File: config.mk
export PLATFORM = asap7
export DESIGN_NAME = rr_reg_arbiter_flat
export DESIGN_NICKNAME = d
export VERILOG_FILES = /design/src/rtl/rr_reg_arbiter_pkg.sv /design/src/rtl/rr_reg_arbiter_if.sv /design/src/rtl/rr_reg_arbiter_pick_rot.sv /design/src/rtl/rr_reg_arbiter.sv /design/src/flat_wrapper.sv
export SDC_FILE = /design/constraint.sdc
export NUM_CORES = 1
export LEC_CHECK = 0
export BUFFER_PORTS_ARGS = -buffer_cell BUFx2_ASAP7_75t_R
export CORE_MARGIN = 3
export CORE_UTILIZATION = 50
export CORNER = TC
export DETAILED_ROUTE_END_ITERATION = 8
export MAX_ROUTING_LAYER = M5
export PLACE_DENSITY = 0.78
export SETUP_SLACK_MARGIN = 20.0
export SYNTH_ARGS = -nofsm -noshare
export SYNTH_HDL_FRONTEND = slang
export SYNTH_HIERARCHICAL = 1
export SYNTH_MINIMUM_KEEP_SIZE = 0
export SYNTH_SLANG_ARGS = --single-unit
export TNS_END_PERCENT = 30
File: constraint.sdc
# times in ps, capacitances in fF
create_clock -name clk -period 370 [get_ports clk]
set_input_delay 74 -clock clk [delete_from_list [all_inputs] [get_ports clk]]
set_output_delay 74 -clock clk [all_outputs]
set_load 2 [all_outputs]
File: src/rtl/rr_reg_arbiter_pkg.sv
`default_nettype none
// ============================================================================
//  Module      : rr_reg_arb_pkg
//  Description : Shared types and helpers for the round-robin register
//                arbiter: FSM state encoding and a generic rotate-priority
//                pick function usable by any arbiter up to 32 requesters.
//  Revision    : 1.0 - initial release
// ============================================================================
package rr_reg_arb_pkg;

  localparam int c_pick_max_n = 32;
  localparam int c_pick_idx_w = 5;

  typedef enum logic [0:0] {
    IDLE  = 1'b0,
    OWNED = 1'b1
  } arb_state_t;

  typedef struct packed {
    logic                    found;
    logic [c_pick_idx_w-1:0] idx;
  } pick_t;

  // First requester at or after ptr (wrapping modulo n); found=0 when none.
  function automatic pick_t rr_pick(input logic [c_pick_max_n-1:0] req,
                                    input int n,
                                    input int ptr);
    pick_t r;
    int    j;
    r = '0;
    for (int k = c_pick_max_n - 1; k >= 0; k--) begin
      if (k < n) begin
        j = (ptr + k) % n;
        if (req[j[c_pick_idx_w-1:0]]) begin
          r.found = 1'b1;
          r.idx   = j[c_pick_idx_w-1:0];
        end
      end
    end
    return r;
  endfunction

endpackage
`default_nettype wire

File: src/rtl/rr_reg_arbiter_if.sv
`default_nettype none
// ============================================================================
//  Module      : rr_reg_arbiter_if
//  Description : Request/grant/data bundle between requesters (master side)
//                and the shared-register arbiter (slave side).
//  Revision    : 1.0 - initial release
// ============================================================================
interface rr_reg_arbiter_if #(
  parameter int N_REQ  = 4,
  parameter int DATA_W = 8
);
  localparam int c_idx_w = $clog2(N_REQ);

  logic [N_REQ-1:0]        req;
  logic [N_REQ-1:0]        lock;
  logic [N_REQ*DATA_W-1:0] din;
  logic [N_REQ-1:0]        gnt;
  logic [c_idx_w-1:0]      owner;
  logic [DATA_W-1:0]       dout;
  logic                    dout_vld;

  modport master (
    output req, lock, din,
    input  gnt, owner, dout, dout_vld
  );

  modport slave (
    input  req, lock, din,
    output gnt, owner, dout, dout_vld
  );

endinterface
`default_nettype wire

File: src/rtl/rr_reg_arbiter_pick_rot.sv
`default_nettype none
// ============================================================================
//  Module      : rr_pick_rot
//  Description : Combinational rotate-priority encoder. Returns the first
//                asserted request at or after i_ptr, wrapping modulo N.
//  Revision    : 1.0 - initial release
// ============================================================================
module rr_pick_rot #(
  parameter  int N = 4,
  localparam int W = $clog2(N)
) (
  input  wire logic [N-1:0] i_req,
  input  wire logic [W-1:0] i_ptr,
  output logic      [W-1:0] o_idx,
  output logic              o_found
);

  localparam logic [W:0] c_n = (W+1)'(N);

  logic [2*N-1:0] w_dbl;
  logic [N-1:0]   w_rot;
  logic [W-1:0]   w_off;
  logic [W:0]     w_sum;

  // Rotate so that bit 0 corresponds to the requester at i_ptr.
  assign w_dbl = {i_req, i_req} >> i_ptr;
  assign w_rot = w_dbl[N-1:0];

  // Lowest set bit of the rotated vector is the winning offset from i_ptr.
  always_comb begin
    w_off   = '0;
    o_found = 1'b0;
    for (int k = N - 1; k >= 0; k--) begin
      if (w_rot[k]) begin
        w_off   = k[W-1:0];
        o_found = 1'b1;
      end
    end
    w_sum = {1'b0, i_ptr} + {1'b0, w_off};
    o_idx = (w_sum >= c_n) ? W'(w_sum - c_n) : w_sum[W-1:0];
  end

endmodule
`default_nettype wire

File: src/rtl/rr_reg_arbiter.sv
`default_nettype none
// ============================================================================
//  Module      : rr_reg_arbiter
//  Description : Round-robin arbiter owning one shared DATA_W holding
//                register. One grant per cycle; a locked owner may keep the
//                grant for at most MAX_HOLD consecutive cycles.
//  Revision    : 1.0 - initial release
// ============================================================================
module rr_reg_arbiter
  import rr_reg_arb_pkg::*;
#(
  parameter int N_REQ    = 4,
  parameter int DATA_W   = 8,
  parameter int MAX_HOLD = 4
) (
  input wire logic         clk,
  input wire logic         rst,
  rr_reg_arbiter_if.slave  bus
);

  localparam int c_idx_w    = $clog2(N_REQ);
  localparam int c_hc_w     = $clog2(MAX_HOLD + 1);
  localparam int c_wait_max = (N_REQ - 1) * MAX_HOLD;
  localparam int c_wait_w   = $clog2(c_wait_max + 2);

  localparam logic [c_hc_w-1:0]  c_hold_last = c_hc_w'(MAX_HOLD - 1);
  localparam logic [c_idx_w-1:0] c_last_idx  = c_idx_w'(N_REQ - 1);

  arb_state_t           r_state,    w_state_nxt;
  logic [c_idx_w-1:0]   r_ptr,      w_ptr_nxt;
  logic [c_hc_w-1:0]    r_hold_cnt, w_hold_nxt;
  logic [N_REQ-1:0]     r_gnt,      w_gnt_nxt;
  logic [c_idx_w-1:0]   r_owner,    w_owner_nxt;
  logic [DATA_W-1:0]    r_dout,     w_dout_nxt;
  logic                 r_vld,      w_vld_nxt;

  logic [c_idx_w-1:0]   w_win;
  logic                 w_found;
  logic                 w_keep;
  logic [DATA_W-1:0]    w_din_arr [N_REQ];

  // Unpack the flat requester data bus into one word per requester.
  for (genvar i = 0; i < N_REQ; i++) begin : g_din
    assign w_din_arr[i] = bus.din[i*DATA_W +: DATA_W];
  end

  rr_pick_rot #(
    .N (N_REQ)
  ) u_pick (
    .i_req   (bus.req),
    .i_ptr   (r_ptr),
    .o_idx   (w_win),
    .o_found (w_found)
  );

  // The owner extends its burst only while it still requests, asks for the
  // lock, and has not yet used MAX_HOLD consecutive cycles.
  assign w_keep = (r_state == OWNED) && bus.req[r_owner] && bus.lock[r_owner]
                  && (r_hold_cnt < c_hold_last);

  // Next-state: extend the burst, rearbitrate in the same edge, or go idle.
  always_comb begin
    w_state_nxt = r_state;
    w_ptr_nxt   = r_ptr;
    w_hold_nxt  = r_hold_cnt;
    w_gnt_nxt   = r_gnt;
    w_owner_nxt = r_owner;
    w_dout_nxt  = r_dout;
    w_vld_nxt   = r_vld;
    if (w_keep) begin
      w_state_nxt = OWNED;
      w_hold_nxt  = r_hold_cnt + c_hc_w'(1);
      w_dout_nxt  = w_din_arr[r_owner];
      w_vld_nxt   = 1'b1;
    end else if (w_found) begin
      w_state_nxt      = OWNED;
      w_gnt_nxt        = '0;
      w_gnt_nxt[w_win] = 1'b1;
      w_owner_nxt      = w_win;
      w_dout_nxt       = w_din_arr[w_win];
      w_vld_nxt        = 1'b1;
      w_ptr_nxt        = (w_win == c_last_idx) ? '0 : w_win + c_idx_w'(1);
      w_hold_nxt       = '0;
    end else begin
      w_state_nxt = IDLE;
      w_gnt_nxt   = '0;
      w_vld_nxt   = 1'b0;
      w_hold_nxt  = '0;
    end
  end

  // State, pointer, burst counter and output registers.
  always_ff @(posedge clk) begin
    if (rst) begin
      r_state    <= IDLE;
      r_ptr      <= '0;
      r_hold_cnt <= '0;
      r_gnt      <= '0;
      r_owner    <= '0;
      r_dout     <= '0;
      r_vld      <= 1'b0;
    end else begin
      r_state    <= w_state_nxt;
      r_ptr      <= w_ptr_nxt;
      r_hold_cnt <= w_hold_nxt;
      r_gnt      <= w_gnt_nxt;
      r_owner    <= w_owner_nxt;
      r_dout     <= w_dout_nxt;
      r_vld      <= w_vld_nxt;
    end
  end

  assign bus.gnt      = r_gnt;
  assign bus.owner    = r_owner;
  assign bus.dout     = r_dout;
  assign bus.dout_vld = r_vld;

  // ---------------------------------------------------------------------------
  // Invariants
  // ---------------------------------------------------------------------------
  logic [c_pick_max_n-1:0] w_req_ext;
  pick_t                   w_ref_pick;

  // Zero-extended request vector for the generic reference picker.
  always_comb begin
    w_req_ext              = '0;
    w_req_ext[N_REQ-1:0]   = bus.req;
    w_ref_pick             = rr_pick(w_req_ext, N_REQ, int'(r_ptr));
  end

  a_gnt_onehot0 : assert property (@(posedge clk) disable iff (rst)
    $onehot0(r_gnt));
  a_vld_is_gnt  : assert property (@(posedge clk) disable iff (rst)
    r_vld == (|r_gnt));
  a_owner_gnt   : assert property (@(posedge clk) disable iff (rst)
    r_vld |-> r_gnt[r_owner]);
  a_hold_bound  : assert property (@(posedge clk) disable iff (rst)
    r_hold_cnt <= c_hold_last);
  a_pick_agrees : assert property (@(posedge clk) disable iff (rst)
    (w_ref_pick.found == w_found) &&
    (!w_found || (w_ref_pick.idx == c_pick_idx_w'(w_win))));

  // Per-requester wait counter bounding starvation of a held request.
  for (genvar i = 0; i < N_REQ; i++) begin : g_wait
    logic [c_wait_w-1:0] r_wait;

    // Count edges where requester i asked but the grant went elsewhere.
    always_ff @(posedge clk) begin
      if (rst || !bus.req[i] || w_gnt_nxt[i]) begin
        r_wait <= '0;
      end else if (r_wait != '1) begin
        r_wait <= r_wait + c_wait_w'(1);
      end
    end

    a_no_starve : assert property (@(posedge clk) disable iff (rst)
      r_wait <= c_wait_w'(c_wait_max));
  end

endmodule
`default_nettype wire

File: src/flat_wrapper.sv
// flat-port wrapper written by rule: the top's interface ports become plain ports
module rr_reg_arbiter_flat import rr_reg_arb_pkg::*;
#(
  parameter int N_REQ    = 4,
  parameter int DATA_W   = 8,
  parameter int MAX_HOLD = 4
)
  (clk, rst, bus_req, bus_lock, bus_din, bus_gnt, bus_owner, bus_dout, bus_dout_vld);
  rr_reg_arbiter_if #(.N_REQ(N_REQ), .DATA_W(DATA_W)) bus_i ();
  input wire logic clk;
  input wire logic rst;
  input wire logic [$bits(bus_i.req)-1:0] bus_req;
  input wire logic [$bits(bus_i.lock)-1:0] bus_lock;
  input wire logic [$bits(bus_i.din)-1:0] bus_din;
  output wire logic [$bits(bus_i.gnt)-1:0] bus_gnt;
  output wire logic [$bits(bus_i.owner)-1:0] bus_owner;
  output wire logic [$bits(bus_i.dout)-1:0] bus_dout;
  output wire logic [$bits(bus_i.dout_vld)-1:0] bus_dout_vld;
  assign bus_i.req = bus_req;
  assign bus_i.lock = bus_lock;
  assign bus_i.din = bus_din;
  assign bus_gnt = bus_i.gnt;
  assign bus_owner = bus_i.owner;
  assign bus_dout = bus_i.dout;
  assign bus_dout_vld = bus_i.dout_vld;
  rr_reg_arbiter #(.N_REQ(N_REQ), .DATA_W(DATA_W), .MAX_HOLD(MAX_HOLD)) u_core (.clk(clk), .rst(rst), .bus(bus_i));
endmodule
[Word level (Yosys, flattened, before mapping)]
Cells that the tools add are included.
Word-level totals
  register bits: 20
  input bits: 42
  output and inout port bits: 15
  word-level logic and storage cells: 56
Cells by class
  add/subtract/negate cells: 4
  $lt $le $gt $ge: 7
  eq/ne operators: 1
  shift operators: 1
  multiplexer cells: 27
  bitwise gates (word level): 3
  reduce and logical (&&, ||, !) cells: 7
Operators with widths (number)
  $mux 8: 6
  $bmux 8 s2: 2
  $mux 2: 6
  $ge 3x3->1 const B: 3
  $mux 1: 9
  $shr 8x2->4: 1
  $lt 2x3->1 const B: 2
  $not 2->3: 2
  $bmux 1 s2: 2
  $logic_and 1x1->1: 4
  $mux 4: 1
  $add 2x2->3: 1
  $add 3x1->3 const B: 1
  $lt 3x2->1 const B: 1
  $add 2x1->2 const B: 1
  $demux 1 s2: 1
  $eq 2x2->1 const B: 1
  $ge 2x1->1 const B: 1
  $reduce_and 2->1: 1
  $reduce_bool 2->1: 1
  $reduce_or 2->1: 1
  $sub 2x1->2 const B: 1
  $not 1->1: 1

[Logic depth before layout (Yosys ltp)]
Gate-level depths: netlist of run 1.
  word-level depth: 14
  gate-level depth with buffers: 11
  gate-level depth less buffers: 10

[Hierarchy]
Netlist of run 1, hierarchy kept.
Modules (own cells, without submodules)
  rr_reg_arbiter: times used 1, cells an instance 206, area an instance 22.730 sq um, sequential area each 5.832 sq um
  rr_pick_rot: times used 1, cells an instance 18, area an instance 1.793 sq um, sequential area each 0.000 sq um

[Worst setup path before layout of run 1]
No wires, ideal clock.
  path kind: input -> register
  from: input bus_req[1]
  to: register u_core.r_dout[1] (netlist: u_core/bus.dout[1])
  arrival time: 322.6 ps
  data required time: 349.6 ps
  slack: 27.0 ps
  stages: 10
  buffers on the path: 3
  path through: BUFx4f -> NOR2x1 -> AO221x1 -> OA21x2 -> BUFx3 -> BUFx2 -> OA211x2 -> OR3x1 -> OA211x2 -> AOI211x1
Between the ends
  longest elaborated chain between the ends: 14
  elaborated cells on any way between the ends: 25
  those cells by class: add/sub: 2; order compare: 1; shift: 1; mux: 16; bitwise: 1; reduce/logical: 4
Ends and longest elaborated chain
  from (decl): RTL line flat_wrapper.sv:12  | input wire logic [$bits(bus_i.req)-1:0] bus_req;
  $shr 8x2->4 (*): RTL line rr_reg_arbiter_pick_rot.sv:26  | assign w_dbl = {i_req, i_req} >> i_ptr;
  $mux 2 (3 in a row): RTL line rr_reg_arbiter_pick_rot.sv:34  | if (w_rot[k]) begin
  $mux 2 (*): RTL line rr_reg_arbiter_pick_rot.sv:34
  $add 2x2->3 (*): RTL line rr_reg_arbiter_pick_rot.sv:39  | w_sum = {1'b0, i_ptr} + {1'b0, w_off};
  $ge 3x3->1 / $sub 2x1->2 (equally long branches): RTL line rr_reg_arbiter_pick_rot.sv:40  | o_idx = (w_sum >= c_n) ? W'(w_sum - c_n) : w_sum[W-1:0];
  $mux 2 (*): RTL line rr_reg_arbiter_pick_rot.sv:40
  net u_core.w_win[1]: RTL line rr_reg_arbiter.sv:37  | logic [c_idx_w-1:0] w_win;
  $not 2->3 (not written as such) (*): RTL line rr_reg_arbiter.sv:80  | w_dout_nxt = w_din_arr[w_win];
  $bmux 8 s2 (*): RTL line rr_reg_arbiter.sv:80
  $mux 8 (not written as such) (*) (2 in a row): RTL line rr_reg_arbiter.sv:80
  $mux 8 (*): RTL line rr_reg_arbiter.sv:75  | end else if (w_found) begin
  $mux 8 (*): RTL line rr_reg_arbiter.sv:70  | if (w_keep) begin
  to (signal assigned): RTL line rr_reg_arbiter.sv:108  | r_dout <= w_dout_nxt;
  to (decl): RTL line rr_reg_arbiter.sv:34  | logic [DATA_W-1:0] r_dout, w_dout_nxt;
Mark *: on every way through the listed nets, which the timed path passes. The rest lies on a longest branch. The select of a mux whose other input is x is not followed.
A chain may end at the register's enable or synchronous reset.

[Worst setup path after layout of run 1]
  from: register u_core.r_ptr[0]
  to: register u_core.r_dout[2] (netlist: u_core/bus.dout[2])
Between the ends
  longest elaborated chain between the ends: 14
  elaborated cells on any way between the ends: 20
  those cells by class: add/sub: 2; order compare: 1; shift: 1; mux: 14; bitwise: 1; reduce/logical: 1
Ends and longest elaborated chain
  from (decl): RTL line rr_reg_arbiter.sv:30  | logic [c_idx_w-1:0] r_ptr, w_ptr_nxt;
  from (signal assigned): RTL line rr_reg_arbiter.sv:104  | r_ptr <= w_ptr_nxt;
  $shr 8x2->4: RTL line rr_reg_arbiter_pick_rot.sv:26
  $mux 2 (4 in a row): RTL line rr_reg_arbiter_pick_rot.sv:34
  $add 2x2->3 (*): RTL line rr_reg_arbiter_pick_rot.sv:39
  $ge 3x3->1 / $sub 2x1->2 (equally long branches): RTL line rr_reg_arbiter_pick_rot.sv:40
  $mux 2 (*): RTL line rr_reg_arbiter_pick_rot.sv:40
  net u_core.w_win[1]: RTL line rr_reg_arbiter.sv:37
  $not 2->3 (not written as such) (*): RTL line rr_reg_arbiter.sv:80
  $bmux 8 s2 (*): RTL line rr_reg_arbiter.sv:80
  $mux 8 (not written as such) (*) (2 in a row): RTL line rr_reg_arbiter.sv:80
  $mux 8 (*): RTL line rr_reg_arbiter.sv:75
  $mux 8 (*): RTL line rr_reg_arbiter.sv:70
Marked as above.

==> results of run 1 <==
-- where the power goes --
| part | switching, mW | total, mW | leakage (nW) | internal (mW) |
|---|---|---|---|---|
| clock | 0.0213 | 0.0308 | 0.281 | 0.00956 |
| combinational | 0.0737 | 0.154 | 18.6 | 0.0804 |
| sequential | 0.00581 | 0.0862 | 4.53 | 0.0803 |
| total | 0.101 | 0.271 | 23.4 | 0.170 |
-- layout make-up --
type,instances,area [µm²],area share
timing repair buffer,64,4.90,0.165
inverter,41,1.87,0.0629
tap,50,1.46,0.0491
clock inverter,1,0.0729,0.00246
sequential,20,5.83,0.196
multi-input combinational,145,15.3,0.515
tie,1,0.0437,0.00147
clock buffer,3,0.219,0.00737
-- cells by family (layout without fill, tap and decap cells) --
family	count (synthesis)	after routing	synth area share
AO/OA/AOI/OAI	81	81	0.383
XOR/XNOR	2	2	0.0131
buffers and inverters	58	109	0.137
flip-flops	20	20	0.238
other	1	1	0.00178
AND/OR/NAND/NOR	62	62	0.228
-- cells in the final DEF (no fill, tap or decap), drive strengths merged --
cell type  count
AOI21          2
OA21           7
OAI22          1
AND2           5
OA211         36
OR4            2
NOR2          11
NOR3           1
AND3           4
BUF           67
OR3           10
AOI22          1
TIELO          1
DFFHQN        20
AO22           1
NAND2         26
AO221          1
INV           42
AOI211        10
AO21          22
XOR2           2
AND4           3
-- worst max-delay path by stage --
stage | slack, ps | end | cells after the start
floorplan | 27 | u_core/bus.dout[1]$_SDFFE_PP0P_ | 10
global placement | 21 | u_core/bus.dout[6]$_SDFFE_PP0P_ | 10
detailed placement | 18 | u_core/bus.dout[7]$_SDFFE_PP0P_ | 10
CTS | 28 | u_core/bus.dout[7]$_SDFFE_PP0P_ | 10
global route | 22 | u_core/bus.dout[2]$_SDFFE_PP0P_ | 11
finish | 33 | u_core/bus.dout[2]$_SDFFE_PP0P_ | 11
-- sequential cells by signal, summed over array words and instances, names as in the netlist --
name	cells
u_core/bus.dout	8
u_core/bus.dout_vld	1
u_core/bus.gnt	4
u_core/bus.owner	2
u_core/r_hold_cnt	3
u_core/r_ptr	2
-- worst register-to-register path, delay by kind of cell (launching register included) --
family / cells / stage delay (ps)
AOI/OAI and AO/OA: 6 / 152
buffers and inverters: 3 / 66
DFF: 1 / 57
and+or+nand+nor: 2 / 46
-- per-layer routing --
metal,global-route usage,share of wire
M7,-,0
M6,-,0
M5,0.0240,0.069
M4,0.0307,0.16
M3,0.0806,0.43
M2,0.0847,0.34
-- repair_timing --
item	CTS	global route
endpoints found under the setup margin	0	7
hold buffers	0	0
endpoints found under the hold margin	0	0
gates resized for setup	0	1
==> reports/results.tsv, run 1 <==
stage	metric	value	unit
outcome	status	finished clean	
sta	Setup TNS Final	0	ps
clock_network	clock sink count	20	
setup_path	CP Class	register to register	
drt	Post-Route WL	642	µm
synthesis	synth unique cells	28	
synthesis	post-synth top area share	0.238	
clock_network	clock buffer count from CTS	3	
floorplanning	Top Ports	57	
synthesis	#FFs+latches synth	20	
drt	average vias per placed instance	6.50	
floorplanning	die area	169	µm²
synthesis	Post-Syn Nets	266	
setup_path	Reg2Reg Setup Slack	33	ps
final_layout	Filler cells	281	
setup_path	worst r2r path cells	11	
clock_network	clk root buf	BUFx2	
floorplanning	Cell Rows	25	
drt	wire length on M4	103	µm
drt	wire length per cell	1.98	µm
sta	final period utilization	0.911	
place	hpwl dp	518	µm
floorplanning	chip width	13.0	µm
sta	final setup skew	5.80	ps
sta	Worst-Margin Slew	79.2	ps
drt	WL M3	274	µm
setup_path	Worst Path Buf+Inv	3	
setup_path	cell mode on critical path	OA211x2	
synthesis	post-synthesis sequential area ratio	0.238	
global_routing	remaining global-route overflow	0	
sta	WHS	47.9	ps
synthesis	Post-synth ARST share	0	
synthesis	largest cells by area after synthesis	DFFHQNx1 24%, OA211x2 17%, NAND2x1 9.3%, AO21x1 7.8%, AOI211x1 7.1%	
drt	DRT Pass-1 Iters	3	
min_path	Cells on Worst Hold Path	2	
drt	ANT nets after route	0	
min_path	HP Class	input port to register	
synthesis	syn_area_per_cell	0.109	µm²
place	gp weighted congestion	0.555	
synthesis	Syn Std Cell Area	24.5	µm²
clock_network	Worst-Skew Late Latency	49	ps
synthesis	Synth Warn #	34	
final_layout	# diodes	0	
setup_path	Worst setup SP type	register	
sta	Max Transition Viols Final	0	
synthesis	top_reg_cell synth	DFFHQNx1	
clock_network	CTS Buffer Depth	2	
setup_path	CP max stage delay	57	ps
place	Setup WS pre-CTS	17.5	ps
synthesis	commonest cells in the netlist	39 x INVx1, 36 x OA211x2, 26 x NAND2x1, 22 x AO21x1, 20 x DFFHQNx1	
flow_run	max_cap viols	0	
global_routing	largest net degree at the start of global routing	23	
final_layout	Non-Filler Instances	325	
setup_path	crit-path cells	INVx1 -> INVx2 -> AO21x1 -> AO221x1 -> OA21x2 -> BUFx6f -> NAND2x1 -> OA211x2 -> OR3x1 -> OA211x2 -> AOI211x1	
synthesis	count leader, synth	INVx1	
synthesis	Synth Instances	224	
sta	RSZ-0062 raised after global routing	no	
clock_network	CTS tree	done	
final_layout	nets	318	
global_routing	first-pass GRT wire length	969	µm
setup_path	Worst Setup End Kind	register	
drt	M2 Wirelength	220	µm
drt	drt first-iter violations	80	
place	Placement Cell Area	29.4	µm²
power_and_ir_drop	Tot Pwr	0.271	mW
place	# port buffers	56	
sta	crit path time final	337	ps
setup_path	Crit path max-delay family	compound AO/OA/AOI/OAI gates	
clock_network	H-tree depth	1	
setup_path	WP data required	403	ps
setup_path	Critical R2R Capture	u_core/bus.dout[2]$_SDFFE_PP0P_	
sta	Achievable Freq	2970	MHz
power_and_ir_drop	power per cell area	9130	nW/µm²
synthesis	largest area contributor in the synthesized netlist	DFFHQNx1	
setup_path	CP max-delay cell	DFFHQNx1	
floorplanning	height of the die	13.0	µm
setup_path	Critical Path Start	u_core/r_ptr[0]$_SDFFE_PP0P_	
setup_path	crit path DAT	370	ps
final_layout	Final Core Density	0.631	
sta	Final Hold Viols	0	
place	placed insts	321	
setup_path	Crit Path Max Fanout	22	
clock_network	Setup Fix Bufs, Post-CTS	0	
power_and_ir_drop	peak supply drop	1810	µV
power_and_ir_drop	leakage	23.4	nW
sta	final setup fails	0	
final_layout	area grow syn2layout	21.0	%
min_path	hold path endpoint	u_core/bus.gnt[0]$_SDFFE_PP0N_	
floorplanning	total core area	47.0	µm²
final_layout	share of cells above drive strength 1	0.444	
drt	detailed-route DRC error count	0	
sta	relative slew slack	0.753	
drt	total vias in the final route	2111	
clock_network	Clk pin slew, worst setup/hold paths	40	ps
min_path	Hold Crit Start	rst	
global_routing	Total Routing Usage GR	0.0580	
sta	Final WS setup	32.9	ps
floorplanning	Initial Utilization	0.522	
setup_path	reg2reg start	u_core/r_ptr[0]$_SDFFE_PP0P_	
global_routing	vias in the first global route	1935	
final_layout	final instance area	29.7	µm²
Power figures use the tool's default switching activity.
==> run 2, diff against run 1 <==
Settings changed: ABC_AREA set to 1, PLACE_DENSITY 0.78 to 0.75.
==> reports/results.tsv, run 2 <==
stage	metric	value	unit	change
clock_network	CTS tree	done		unchanged
final_layout	most common cell after layout, fill and taps aside	NAND2x1		was BUFx2
floorplanning	Initial Utilization	0.529		was 0.522
sta	Setup TNS Final	-38.3	ps	was 0 ps
final_layout	nets	444		was 318
setup_path	crit-path cells	INVx3 -> BUFx6f -> AND2x4 -> OAI21x1 -> NAND2x2 -> NOR2x2 -> NOR2x2 -> NOR2x1 -> OAI21x1 -> NAND2x2 -> BUFx6f -> AOI21x1 -> NOR2x1 -> AOI21x1 -> OAI21x1 -> AOI21x1		was INVx1 -> INVx2 -> AO21x1 -> AO221x1 -> OA21x2 -> BUFx6f -> NAND2x1 -> OA211x2 -> OR3x1 -> OA211x2 -> AOI211x1
drt	DRT Pass-1 Iters	3		unchanged
final_layout	final instance area	43.6	µm²	was 29.7 µm²
synthesis	syn_area_per_cell	0.110	µm²	was 0.109 µm²
drt	WL M3	366	µm	was 274 µm
setup_path	Crit Path Max Fanout	7		was 22
floorplanning	height of the die	14.5	µm	was 13.0 µm
floorplanning	die area	211	µm²	was 169 µm²
floorplanning	chip width	14.5	µm	was 13.0 µm
min_path	Hold Crit Start	rst		unchanged
sta	Final WS setup	-7.12	ps	was 32.9 ps
sta	final setup skew	6.08	ps	was 5.80 ps
final_layout	Register Area	5.83	µm²	unchanged
final_layout	area grow syn2layout	20.0	%	was 21.0%
setup_path	reg2reg start	u_core/r_ptr[0]$_SDFFE_PP0P_		unchanged
setup_path	CP Class	register to register		unchanged
outcome	failing checks	negative setup slack		
global_routing	first-pass GRT wire length	1320	µm	was 969 µm
synthesis	Post-synth ARST share	0		unchanged
global_routing	remaining global-route overflow	0		unchanged
synthesis	synth unique cells	25		was 28
setup_path	Worst setup SP type	register		unchanged
setup_path	Critical Path Start	u_core/r_ptr[0]$_SDFFE_PP0P_		unchanged
sta	Max Transition Viols Final	0		unchanged
setup_path	CP max-delay cell	DFFHQNx1		unchanged
final_layout	most frequent cells in the layout	66 x NAND2x1, 63 x NOR2x1, 59 x BUFx2		was 59 x BUFx2, 38 x INVx1, 36 x OA211x2
synthesis	Synth Instances	331		was 224
drt	average vias per placed instance	5.99		was 6.50
synthesis	count leader, synth	NAND2x1		was INVx1
setup_path	CP max stage delay	68	ps	was 57 ps
min_path	HP Class	input port to register		unchanged
place	Placement Cell Area	42.5	µm²	was 29.4 µm²
drt	ANT nets after route	0		unchanged
floorplanning	Cell Rows	30		was 25
final_layout	# diodes	0		unchanged
drt	Post-Route WL	818	µm	was 642 µm
sta	Worst-Margin Slew	103	ps	was 79.2 ps
clock_network	Post-CTS Hold Buffers	0		unchanged
final_layout	share of cells above drive strength 1	0.289		was 0.444
global_routing	largest net degree at the start of global routing	20		was 23
setup_path	crit path DAT	409	ps	was 370 ps
sta	relative slew slack	0.679		was 0.753
drt	M2 Wirelength	294	µm	was 220 µm
synthesis	post-synth top area share	0.164		was 0.238
place	hpwl dp	705	µm	was 518 µm
drt	drt first-iter violations	26		was 80
flow_run	max_cap viols	0		unchanged
clock_network	clock buffer count from CTS	3		unchanged
drt	wire length on M4	84	µm	was 103 µm
place	gp weighted congestion	0.598		was 0.555
power_and_ir_drop	peak supply drop	7620	µV	was 1810 µV
setup_path	Worst Setup End Kind	register		unchanged
final_layout	Largest register FFs	8		unchanged
synthesis	largest cells by area after synthesis	AOI21x1 16%, DFFHQNx1 16%, NAND2x1 16%, NOR2x1 15%, OAI21x1 12%		was DFFHQNx1 24%, OA211x2 17%, NAND2x1 9.3%, AO21x1 7.8%, AOI211x1 7.1%
outcome	status	finished with violations		was finished clean
sta	final period utilization	1.02		was 0.911
final_layout	Filler cells	407		was 281
clock_network	clock sink count	20		unchanged
sta	Achievable Freq	2650	MHz	was 2970 MHz
clock_network	clk root buf	BUFx2		unchanged
sta	final setup fails	7		was 0
synthesis	post-synthesis sequential area ratio	0.161		was 0.238
place	Setup WS pre-CTS	-14.6	ps	was 17.5 ps
synthesis	Synth Warn #	34		unchanged
clock_network	H-tree depth	1		unchanged
global_routing	vias in the first global route	2664		was 1935
synthesis	#FFs+latches synth	20		unchanged
power_and_ir_drop	power per cell area	19000	nW/µm²	was 9130 nW/µm²
drt	total vias in the final route	2762		was 2111
floorplanning	Top Ports	57		unchanged
sta	crit path time final	377	ps	was 337 ps
synthesis	largest area contributor in the synthesized netlist	AOI21x1		was DFFHQNx1
synthesis	commonest cells in the netlist	66 x NAND2x1, 63 x NOR2x1, 51 x AOI21x1, 37 x OAI21x1, 31 x INVx1		was 39 x INVx1, 36 x OA211x2, 26 x NAND2x1, 22 x AO21x1, 20 x DFFHQNx1
final_layout	footprint of the multi-input gates	26.8	µm²	was 15.3 µm²
sta	Final Hold Viols	0		unchanged
clock_network	Clk pin slew, worst setup/hold paths	38	ps	was 40 ps
power_and_ir_drop	leakage	33.1	nW	was 23.4 nW
floorplanning	total core area	68.7	µm²	was 47.0 µm²
synthesis	top_reg_cell synth	DFFHQNx1		unchanged
setup_path	WP data required	402	ps	was 403 ps
synthesis	Post-Syn Nets	373		was 266
global_routing	Total Routing Usage GR	0.0609		was 0.0580
place	# port buffers	56		unchanged
drt	detailed-route DRC error count	0		unchanged
clock_network	CTS Buffer Depth	2		unchanged
drt	wire length per cell	1.77	µm	was 1.98 µm
clock_network	Worst-Skew Late Latency	49	ps	about the same
synthesis	Syn Std Cell Area	36.3	µm²	was 24.5 µm²
sta	RSZ-0062 raised after global routing	yes		was no
-- run 2: metrics by stage --
stage	total power, mW	cells	utilization	hold WS [ps]
5_1_grt	0.869	461	0.635	62.7
2_1_floorplan	0.703	331	-	60.0
3_5_place_dp	0.777	452	0.619	65.5
6_report	0.830	461	0.635	62.6
3_3_place_gp	0.769	452	0.619	64.9
4_1_cts	0.825	458	0.631	63.2
-- run 2: critical path, delay by kind of cell, from the launching register on --
kind / cells / cell delay [ps]
compound gates: 6 / 91
buf+inv: 3 / 74
simple gates: 7 / 122
flops: 1 / 68
-- run 2: worst paths after layout --
check / to / slack, ps / cells past startpoint
worst max-delay path: u_core/bus.dout[0]$_SDFFE_PP0P_ / -7 / 16
worst min-delay path: u_core/bus.gnt[0]$_SDFFE_PP0N_ / 63 / 2
worst max register to register: u_core/bus.dout[0]$_SDFFE_PP0P_ / -7 / 16
worst min register to register: u_core/r_hold_cnt[0]$_SDFF_PP0_ / 64 / 1
-- run 2: cell type report --
type	count	share of cell area
Inverter	38	0.0462
Multi-Input combinational cell	255	0.614
Tie cell	1	0.00100
Sequential cell	20	0.134
Timing Repair Buffer	83	0.159
Tap cell	60	0.0401
Clock buffer	3	0.00502
Clock inverter	1	0.00167
-- run 2: report_power, final --
part / internal [mW] / switching [mW] / leakage, nW
clock: 0.00954 / 0.0206 / 0.281
sequential: 0.101 / 0.0108 / 4.51
combinational: 0.257 / 0.431 / 28.3
-- run 2: logic make-up after synthesis --
group,Yosys count,synth area share
AND/OR/NAND/NOR,164,0.440
AO/OA/AOI/OAI,91,0.295
buffers and inverters,55,0.104
flip-flops,20,0.161
other,1,0.00120
-- run 2: timing repair --
item	in CTS	in global routing
pin swaps	4	2
setup buffers	2	3
gates cloned	0	0
setup endpoints to repair	12	12
gates resized for setup	11	1
-- run 2: metal layers --
layer / track usage / up-vias / part of all wire
M3: 0.0867 / 126 / 0.45
M4: 0.0206 / 41 / 0.10
M1: - / 1185 / -
M6: - / 0 / 0
M2: 0.0972 / 1410 / 0.36
M5: 0.0247 / 0 / 0.090
M7: - / - / 0
==> run 3, diff against run 2 <==
--- a/config.mk
+++ b/config.mk
@@ -8,3 +8,4 @@
 export ABC_AREA = 1
-export BUFFER_PORTS_ARGS = -buffer_cell BUFx2_ASAP7_75t_R
+export ABC_CLOCK_PERIOD_IN_PS = 370
+export BUFFER_PORTS_ARGS = -buffer_cell BUFx3_ASAP7_75t_R
 export CORE_MARGIN = 3
--- a/constraint.sdc
+++ b/constraint.sdc
@@ -4,2 +4,2 @@
 set_output_delay 74 -clock clk [all_outputs]
-set_load 2 [all_outputs]
+set_load 1 [all_outputs]
==> reports/results.tsv, run 3 (synthesis results as in run 2) <==
stage	metric	value	unit	change
setup_path	Critical Path Start	u_core/r_ptr[0]$_SDFFE_PP0P_		unchanged
clock_network	H-tree depth	1		unchanged
outcome	status	finished with violations		unchanged
setup_path	Crit Path Max Fanout	7		unchanged
floorplanning	die area	211	µm²	unchanged
min_path	Hold Crit Start	rst		unchanged
setup_path	WP data required	404	ps	was 402 ps
sta	final setup fails	8		was 7
floorplanning	total core area	68.7	µm²	unchanged
final_layout	share of cells above drive strength 1	0.304		was 0.289
sta	final period utilization	1.03		was 1.02
drt	DRT Pass-1 Iters	2		was 3
clock_network	Clk pin slew, worst setup/hold paths	37	ps	was 38 ps
setup_path	CP Class	register to register		unchanged
power_and_ir_drop	power per cell area	19100	nW/µm²	was 19000 nW/µm²
min_path	HP Class	input port to register		unchanged
final_layout	most frequent cells in the layout	82 x BUFx3, 63 x NOR2x1, 62 x NAND2x1		was 66 x NAND2x1, 63 x NOR2x1, 59 x BUFx2
sta	Achievable Freq	2630	MHz	was 2650 MHz
sta	relative slew slack	0.701		was 0.679
drt	wire length per cell	1.85	µm	was 1.77 µm
power_and_ir_drop	Tot Pwr	0.855	mW	was 0.830 mW
place	Placement Cell Area	43.1	µm²	was 42.5 µm²
final_layout	nets	448		was 444
sta	RSZ-0062 raised after global routing	yes		unchanged
setup_path	Setup crit end	u_core/bus.dout[6]$_SDFFE_PP0P_		was u_core/bus.dout[0]$_SDFFE_PP0P_
floorplanning	Top Ports	57		unchanged
sta	Max Transition Viols Final	0		unchanged
sta	Final WS setup	-10.3	ps	was -7.12 ps
sta	final setup skew	3.90	ps	was 6.08 ps
floorplanning	Initial Utilization	0.529		unchanged
clock_network	CTS tree	done		unchanged
drt	detailed-route DRC error count	0		unchanged
drt	ANT nets after route	0		unchanged
global_routing	Total Routing Usage GR	0.0642		was 0.0609
clock_network	CTS Buffer Depth	2		unchanged
clock_network	clk root buf	BUFx2		unchanged
drt	drt first-iter violations	27		was 26
global_routing	largest net degree at the start of global routing	20		unchanged
final_layout	final instance area	44.9	µm²	was 43.6 µm²
floorplanning	Cell Rows	30		unchanged
outcome	failing checks	negative setup slack		unchanged
setup_path	Worst setup SP type	register		unchanged
global_routing	remaining global-route overflow	0		unchanged
floorplanning	height of the die	14.5	µm	unchanged
power_and_ir_drop	peak supply drop	5040	µV	was 7620 µV
sta	Worst-Margin Slew	95.6	ps	was 103 ps
setup_path	Critical R2R Capture	u_core/bus.dout[6]$_SDFFE_PP0P_		was u_core/bus.dout[0]$_SDFFE_PP0P_
flow_run	max_cap viols	0		unchanged
power_and_ir_drop	leakage	35.7	nW	was 33.1 nW
setup_path	crit path DAT	414	ps	was 409 ps
clock_network	clock sink count	20		unchanged
drt	Post-Route WL	859	µm	was 818 µm
setup_path	worst r2r path cells	16		unchanged
place	hpwl dp	716	µm	was 705 µm
place	gp weighted congestion	0.600		was 0.598
setup_path	Reg2Reg Setup Slack	-10	ps	was -7 ps
sta	crit path time final	380	ps	was 377 ps
drt	average vias per placed instance	6.12		was 5.99
sta	Final Hold Viols	0		unchanged
final_layout	area grow syn2layout	23.6	%	was 20.0%
drt	total vias in the final route	2846		was 2762
clock_network	Worst-Skew Late Latency	48	ps	was 49 ps
final_layout	Final Core Density	0.654		was 0.635
clock_network	clock buffer count from CTS	3		unchanged
setup_path	Worst Setup End Kind	register		unchanged
final_layout	Largest register FFs	8		unchanged
place	Setup WS pre-CTS	-16.7	ps	was -14.6 ps
setup_path	reg2reg start	u_core/r_ptr[0]$_SDFFE_PP0P_		unchanged
place	# port buffers	56		unchanged
floorplanning	chip width	14.5	µm	unchanged
global_routing	first-pass GRT wire length	1380	µm	was 1320 µm
final_layout	most common cell after layout, fill and taps aside	BUFx3		was NAND2x1
global_routing	vias in the first global route	2876		was 2664
final_layout	# diodes	0		unchanged
==> run 3: changes by cell type in the layout (fill, tap and decap cells not counted), moves of 2 or more <==
cell	delta
BUFx3	+62
BUFx2	-56
NAND2x1	-4
NAND2x2	+4
INVx3	-2
==> run 3: timing repair <==
action | CTS | global route
setup buffers | 3 | 8
hold buffers | 0 | 0
hold endpoints to repair | 0 | 0
pin swaps | 14 | 9
resized for setup | 7 | 6
gates cloned | 0 | 0
endpoints found under the setup margin | 11 | 12
==> run 3: per-stage QoR <==
step | hold WS [ps] | std cells | setup TNS (ps)
after floorplan | 60.0 | 331 | 0
after global placement | 65.2 | 450 | -78.0
after detailed placement | 65.3 | 450 | -111
after CTS | 51.6 | 457 | -9.42
after global routing | 52.7 | 465 | -196
final | 52.1 | 465 | -50.9
==> run 3: worst min-delay path by stage <==
stage / endpoint / cells after the start
4_1_cts: u_core/bus.gnt[0]$_SDFFE_PP0N_ / 2
2_1_floorplan: u_core/r_ptr[0]$_SDFFE_PP0P_ / 1
3_5_place_dp: u_core/r_hold_cnt[0]$_SDFF_PP0_ / 1
6_report: u_core/bus.gnt[0]$_SDFFE_PP0N_ / 2
3_3_place_gp: u_core/r_hold_cnt[0]$_SDFF_PP0_ / 1
5_1_grt: u_core/bus.gnt[1]$_SDFFE_PP0N_ / 2
==> run 3: metal layers <==
metal | vias up | wire, µm | global-route usage
M7 | - | 0 | -
M6 | 0 | 0 | -
M5 | 0 | 67 | 0.0242
M4 | 39 | 85 | 0.0197
M3 | 132 | 411 | 0.101
M2 | 1482 | 295 | 0.0951
M1 | 1193 | - | -
==> run 3: layout make-up <==
class                      instances  area [µm²]
multi-input combinational        255        27.0
tie                                1      0.0437
sequential                        20        5.83
timing repair buffer              87        7.87
clock buffer                       4       0.335
fill                             401        23.8
inverter                          38        2.01
tap                               60        1.75
==> run 3: critical path, cell delays in order (launching register included) <==
cell      delay (ps)
DFFHQNx1          67
INVx3             24
BUFx6f            25
AND2x4            19
OAI21x1           12
NAND2x2           22
NOR2x2            22
NOR2x2            16
NOR2x1            13
OAI21x1           19
NAND2x2           18
BUFx6f            26
AOI21x1           18
NOR2x1            16
AOI21x1           16
OAI21x1           13
AOI21x1           14
==> run 3: power breakdown <==
part	total, mW	internal (mW)	switching [mW]
registers	0.111	0.101	0.0103
clock network	0.0344	0.0133	0.0211
logic	0.710	0.275	0.435
total	0.855	0.389	0.467
